**config.mk**
```make
export PLATFORM = asap7
export DESIGN_NAME = ex_result_pipe
export DESIGN_NICKNAME = d
export VERILOG_FILES = /design/src/rtl/spu_pkg.sv /design/src/rtl/ex_fwd_select.sv /design/src/rtl/ex_result_pipe.sv
export SDC_FILE = /design/constraint.sdc
export NUM_CORES = 2
export LEC_CHECK = 0
export BUFFER_PORTS_ARGS = -buffer_cell BUFx2_ASAP7_75t_R
export CAP_MARGIN = 15
export CORE_ASPECT_RATIO = 1.25
export CORE_MARGIN = 1
export CORE_UTILIZATION = 30
export CORNER = WC
export CTS_CLUSTER_SIZE = 20
export DETAILED_ROUTE_END_ITERATION = 6
export GPL_TIMING_DRIVEN = 0
export SLEW_MARGIN = 20
export SYNTH_ARGS = -nofsm -noshare
export SYNTH_HDL_FRONTEND = slang
export SYNTH_HIERARCHICAL = 1
export SYNTH_MINIMUM_KEEP_SIZE = 0
export SYNTH_SLANG_ARGS = --single-unit
```
**constraint.sdc**
```tcl
# times in ps, capacitances in fF
create_clock -name clk -period 440 [get_ports clk]
set_input_delay 0 -clock clk [delete_from_list [all_inputs] [get_ports clk]]
set_output_delay 0 -clock clk [all_outputs]
set_load 5 [all_outputs]
```
**src/rtl/spu_pkg.sv**
```systemverilog
// spu_pkg: shared constants and result-entry type for the execute/write-back path
package spu_pkg;

   localparam int DATA_W  = 128;
   localparam int ADDR_W  = 7;
   localparam int MAX_LAT = 7;
   localparam int LAT_W   = 3;

   typedef struct packed {
      logic              valid;
      logic              we;
      logic [ADDR_W-1:0] rt;
      logic [DATA_W-1:0] data;
   } result_entry_t;

   // Latency 0 behaves as 1; anything deeper than the pipe behaves as MAX_LAT.
   function automatic logic [LAT_W-1:0] clamp_lat(input logic [LAT_W-1:0] lat);
      return (lat == '0) ? LAT_W'(1) : (int'(lat) > MAX_LAT) ? LAT_W'(MAX_LAT) : lat;
   endfunction

endpackage

```
**src/rtl/ex_fwd_select.sv**
```systemverilog
// ex_fwd_select: priority match-and-mux picking the youngest in-flight writer of addr
module ex_fwd_select
   import spu_pkg::*;
(
   input  result_entry_t       entries [MAX_LAT],
   input  logic [ADDR_W-1:0]   addr,
   output logic                hit,
   output logic [DATA_W-1:0]   data
);

   // Ascending scan so the highest-index (youngest) match overrides older ones
   always_comb begin
      hit  = 1'b0;
      data = '0;
      for (int i = 0; i < MAX_LAT; i++) begin
         if (entries[i].valid && entries[i].we && entries[i].rt == addr) begin
            hit  = 1'b1;
            data = entries[i].data;
         end
      end
   end

endmodule

```
**src/rtl/ex_result_pipe.sv**
```systemverilog
// ex_result_pipe: latency-aligned result staging with forwarding and hazard stall
module ex_result_pipe
   import spu_pkg::*;
(
   input  logic                clk,
   input  logic                reset,
   input  logic                flush,
   input  logic                issue_valid,
   input  logic [LAT_W-1:0]    issue_lat,
   input  logic [ADDR_W-1:0]   issue_rt,
   input  logic                issue_we,
   input  logic [DATA_W-1:0]   issue_data,
   output logic                issue_stall,
   input  logic [ADDR_W-1:0]   fwd_addr,
   output logic                fwd_hit,
   output logic [DATA_W-1:0]   fwd_data,
   output logic                wb_valid,
   output logic                wb_we,
   output logic [ADDR_W-1:0]   wb_addr,
   output logic [DATA_W-1:0]   wb_data
);

   result_entry_t      slots [MAX_LAT];
   result_entry_t      new_entry;
   logic [LAT_W-1:0]   lat;
   logic               structural;
   logic               waw;
   logic               accept;

   assign lat       = clamp_lat(issue_lat);
   assign new_entry = '{valid: 1'b1, we: issue_we, rt: issue_rt, data: issue_data};

   // Hazards against current slots: the slot that would shift into L-1, and any
   // same-destination writer at or above L that would otherwise retire later
   always_comb begin
      structural = 1'b0;
      waw        = 1'b0;
      for (int i = 0; i < MAX_LAT; i++) begin
         if (i == int'(lat)) structural = slots[i].valid;
         if (i >= int'(lat) && slots[i].valid && slots[i].we && slots[i].rt == issue_rt) waw = 1'b1;
      end
   end

   assign issue_stall = issue_valid & (structural | (issue_we & waw));
   assign accept      = issue_valid & ~issue_stall;

   // Shift toward slot 0 each cycle; an accepted issue lands at slot L-1
   always_ff @(posedge clk) begin
      if (reset || flush) begin
         slots <= '{default: '0};
      end else begin
         for (int i = 0; i < MAX_LAT-1; i++) slots[i] <= slots[i+1];
         slots[MAX_LAT-1] <= '0;
         if (accept) slots[lat - LAT_W'(1)] <= new_entry;
      end
   end

   ex_fwd_select u_fwd (
      .entries (slots),
      .addr    (fwd_addr),
      .hit     (fwd_hit),
      .data    (fwd_data)
   );

   assign wb_valid = slots[0].valid;
   assign wb_we    = slots[0].we;
   assign wb_addr  = slots[0].rt;
   assign wb_data  = slots[0].data;

endmodule

```
# Yosys cells after proc, flatten, opt, wreduce, memory -nomap -nowiden

Cells that the tools add are included.

Word-level logic and storage cells: 138
Output and inout bits: 267
Register bits after elaboration: 959

Eq/ne operators: 20
Reduce and logical (&&, ||, !) cells: 40
Bitwise gates (word level): 7
Mux-type cells: 33
Order comparisons: 9
Add/subtract/negate cells: 1

Operator list:

| operator              | count |
|---|---|
| $bwmux W959           | 1 |
| $mux W959             | 1 |
| $mux W128             | 7 |
| $demux W137 S3        | 1 |
| $mux W137             | 1 |
| $eq A7 B7 Y1          | 14 |
| $logic_and A1 B1 Y1   | 36 |
| $mux W1               | 21 |
| $eq A3 B3 Y1 const A  | 4 |
| $ge A3 B3 Y1 const A  | 3 |
| $eq A2 B3 Y1 const A  | 2 |
| $ge A1 B3 Y1 const A  | 2 |
| $ge A2 B3 Y1 const A  | 2 |
| $logic_not A3 Y1      | 2 |
| $ge A4 B4 Y1 const B  | 1 |
| $lt A4 B1 Y1 const B  | 1 |
| $not A3 Y4            | 1 |
| $and A1 B1 Y1         | 3 |
| $mux W3               | 1 |
| $sub A3 B1 Y3 const B | 1 |
| $not A1 Y1            | 2 |
| $reduce_or A2 Y1      | 1 |
| $logic_or A1 B1 Y1    | 1 |
| $or A1 B1 Y1          | 1 |

# Logic depth before layout (Yosys ltp)

Depth in word-level cells: 20
Depth in mapped cells: 11

# Modules after synthesis

Netlist, hierarchy kept.

By module, submodules not included:

| module         | area each (um^2) | cells each | times used |
|---|---|---|---|
| ex_result_pipe | 587.443          | 4869       | 1 |
| ex_fwd_select  | 177.147          | 1529       | 1 |

# Worst setup path after synthesis

Ideal clock, no wire load.

Path kind: reg2out
From: reg slots[678] (netlist name)
To: out fwd_data[72]
Stages on the path, launching flop included: 10
Buffers on the path: 2
Required time: 440.0 ps
Path slack: -64.4 ps
Arrival time: 504.4 ps
Path through: DFFHQNx1 INVx1 XOR2x1 AO21x1 OR3x2 OA211x2 BUFx12f BUFx3 AO211x2 AO221x1

Longest elaborated chain between the ends: 7

RTL lines:

| what                              | line                 | source |
|---|---|---|
| from (decl)                       | ex_result_pipe.sv:23 | `result_entry_t slots [MAX_LAT];` |
| from (signal, indexed assignment) | ex_result_pipe.sv:54 | `if (accept) slots[lat - LAT_W'(1)] <= new_entry;` |
| $eq A7 B7 Y1                      | ex_fwd_select.sv:16  | `if (entries[i].valid && entries[i].we && entries[i].rt == addr) begin` |
| $logic_and A1 B1 Y1               | ex_fwd_select.sv:16  |  |
| $mux W128 (5 in series)           | ex_fwd_select.sv:16  |  |
| to (decl)                         | ex_result_pipe.sv:16 | `output logic [DATA_W-1:0] fwd_data,` |

No other way between the ends.

# Final worst setup path

From: reg slots[678] (netlist name)
To: out fwd_data[94]

Same word-level chain as after synthesis.

==> flow_summary.json <==
{
  "min_path_type": "primary input to register",
  "cts_buffer_depth": 3,
  "die-area_um2": 2760,
  "dr.pass1.iters": 4,
  "fin_util": 0.359,
  "grt_max_degree": 21,
  "finalCriticalPeriod_ps": 733,
  "crit_type": "register to primary output",
  "nets": 7731,
  "drcViolationCount": 0,
  "io_buffer_count": 402,
  "arrival_ps": 733,
  "synth_seq_cells": 959,
  "wl_mm": 30.4,
  "area_delta_synth_final_pct": 18.8,
  "leakage_nw": 14400,
  "ys_warn_count": 33,
  "drt_iter0_drc": 1757,
  "synthCells": 6398,
  "setup_violations": 952,
  "grt_pass1_vias": 58801,
  "vias": 67734,
  "die_h_um": 58.4,
  "diodes": 0,
  "finalHoldViolations": 0,
  "initial_core_util": 0.302,
  "grt_use_m3": 0.267,
  "cts.sinks": 959,
  "wl_per_cell_um": 3.74,
  "core_region_area_um2": 2530,
  "cts.root.buffer_cell": "BUFx16f",
  "placed_area_um2": 816,
  "worstPathRequired_ps": 440,
  "setup_slack_ps": -293,
  "synth_area_um2": 765,
  "syn_nets": 6548,
  "postRouteAntennaNets": 0,
  "async_reset_ff_frac": 0,
  "clkLatencyLatePin_ps": 139,
  "via_per_inst": 8.32,
  "rows": 208,
  "dp_cells": 7323,
  "pwr_density_cell_nw_per_um2": 4900,
  "crit_fanout": 10,
  "grt_util_m2": 0.252,
  "dr_wl_m3_mm": 15.0,
  "grt_pass1_wl_mm": 40.6,
  "cts_tree": "built",
  "grt_remaining_overflow": 0,
  "worst_slew_pin_slew_ps": 178,
  "period_share": 1.67,
  "rsz0062_at_grt": "yes",
  "ys_types": 44,
  "start_kind": "register",
  "htree_levels": 2,
  "numCtsBuffers": 57,
  "yosysSeqAreaShare": 0.366,
  "synthFlopType": "DFFHQNx1",
  "dr_wl_m4_mm": 4.09,
  "n_fill_cell": 12455,
  "die_w_um": 47.2,
  "maxCapViolations": 0,
  "failed_checks": "setup timing",
  "top_usage_layer": "M3",
  "hpwl_mm": 22.9,
  "slew_headroom": 0.443,
  "globalplace.congestion": 0.638,
  "crit_path_end_kind": "primary output",
  "stdcell_area_um2": 909,
  "gr-usage-m4": 0.0490,
  "grt_use_total": 0.126,
  "m2_length_mm": 9.62,
  "drive_gt1_frac": 0.484,
  "fin_cells": 8137,
  "clkTransAtPathRegs_ps": 21,
  "slew_viol_final": 0,
  "fmax_mhz": 1360,
  "status": "finished with violations",
  "ios": 417,
  "finClkSkew_ps": 17.3,
  "ir_drop_uv": 3450,
  "avgSynthCellArea_um2": 0.120
}
-- power breakdown --
part	switching [W]	internal, W
logic	0.000288	0.000179
clock network	0.000755	0.00115
registers	0.00000510	0.00206
total	0.00105	0.00339
-- metal layers --
metal,share of wire,vias up
M1,-,23853
M2,0.32,37066
M3,0.49,5893
M4,0.13,888
M5,0.057,34
M6,0.00076,0
M7,0,-
-- placed cells by master, fill, tap and decap left out, types with 6 or more instances in the layout --
| master | synthesis | layout |
|---|---|---|
| OR2x2 | 79 | 79 |
| AND5x1 | 9 | 6 |
| BUFx10 | 0 | 9 |
| XOR2x1 | 18 | 18 |
| OR3x1 | 64 | 61 |
| OA211x2 | 492 | 492 |
| BUFx4f | 14 | 39 |
| AO211x2 | 128 | 128 |
| OA31x2 | 24 | 24 |
| INVx2 | 0 | 14 |
| DFFHQNx1 | 959 | 959 |
| BUFx3 | 99 | 184 |
| AO32x1 | 139 | 139 |
| AO21x1 | 970 | 948 |
| XOR2x2 | 33 | 33 |
| AND4x1 | 140 | 138 |
| NOR2x1 | 10 | 9 |
| NAND2x1 | 12 | 10 |
| BUFx24 | 0 | 54 |
| BUFx2 | 686 | 1612 |
| BUFx6f | 23 | 83 |
| AND3x1 | 578 | 578 |
| AND2x2 | 688 | 685 |
| OA21x2 | 72 | 72 |
| XNOR2x2 | 29 | 29 |
| AO21x2 | 0 | 22 |
| BUFx12f | 7 | 53 |
| INVx1 | 973 | 959 |
| AO221x2 | 0 | 24 |
| AO221x1 | 108 | 84 |
-- what timing repair did --
action	4_1_cts	5_1_grt
hold endpoints to repair	955	0
endpoints found under the setup margin	952	952
gates resized for setup	274	112
hold buffers	681	0
pin swaps	50	26
cloned	1	6
setup buffers	45	11
-- worst paths after layout --
check	start	end	slack, ps	depth (start not counted)
setup / recovery	slots[678]	fwd_data[94]	-293	11
hold / removal	reset	slots[684]	18	7
setup reg to reg	slots[271]	slots[622]	-216	12
hold reg to reg	slots[547]	slots[684]	86	1
-- metrics by stage --
step | hold WS [ps] | power (W) | worst slack, ps | TNS [ps]
global route | 13.6 | 0.00452 | -305 | -187591
CTS | 0.000278 | 0.00443 | -304 | -168462
floorplan | 10.9 | 0.00241 | -62.9 | -42000
detailed placement | 39.0 | 0.00253 | -263 | -139086
finish | 18.1 | 0.00445 | -293 | -178521
global placement | 38.7 | 0.00253 | -265 | -148718
-- layout make-up --
class / count / area, um^2 / area share
plain buffers: 806 / 74.5 / 0.0820
clock buffers: 88 / 28.8 / 0.0317
clock inverters: 6 / 0.627 / 0.000690
inverters: 973 / 42.8 / 0.0471
multi-input cells: 3637 / 379 / 0.417
flip-flops and latches: 959 / 280 / 0.308
well taps: 521 / 15.2 / 0.0167
repair buffers: 1147 / 88.1 / 0.0970
-- kinds of logic after synthesis --
logic type             Yosys count  share of synthesized area
XOR/XNOR                        80                     0.0171
AO/OA/AOI/OAI                 1958                      0.288
AND/OR/NAND/NOR               1599                      0.188
buffers and inverters         1802                      0.141
flip-flops                     959                      0.366
-- registers in the layout, summed over array words and instances, names as in the netlist --
| signal | flops |
|---|---|
| slots | 822 |
| wb_addr | 7 |
| wb_we | 1 |
| wb_data | 128 |
| wb_valid | 1 |
-- Yosys cell counts (2+ instances only) --
cell type	count	share of area
INVx1	973	0.056
AO21x1	970	0.11
DFFHQNx1	959	0.37
AND2x2	688	0.079
BUFx2	686	0.065
AND3x1	578	0.066
OA211x2	492	0.075
AND4x1	140	0.019
AO32x1	139	0.021
AO211x2	128	0.039
AO221x1	108	0.021
BUFx3	99	0.011
OR2x2	79	0.0090
OA21x2	72	0.0096
OR3x1	64	0.0073
XOR2x2	33	0.0069
XNOR2x2	29	0.0061
OA31x2	24	0.0069
BUFx6f	23	0.0044
XOR2x1	18	0.0041
BUFx4f	14	0.0021
NAND2x1	12	0.0014
NOR2x1	10	0.0011
AND5x1	9	0.0014
BUFx12f	7	0.0024
AO22x1	5	0.00086
AOI21x1	5	0.00076
NOR3x1	5	0.0010
OR4x1	5	0.00067
AO22x2	3	0.00057
AND5x2	2	0.00076
AO222x2	2	0.00046
AO31x2	2	0.00061
NAND2x2	2	0.00038
NAND3x1	2	0.00042
OAI21x1	2	0.00031
OAI22x1	2	0.00038
-- worst max-delay path, cell delays in order, from the launching register on --
cell	delay [ps]
DFFHQNx1	85
INVx2	19
XOR2x1	37
AO21x1	42
OR3x2	72
BUFx2	42
BUFx4f	43
BUFx6f	44
OA211x2	56
AO211x2	37
AO221x2	57
BUFx2	47
Note: power is estimated with default switching activity, not from simulation.
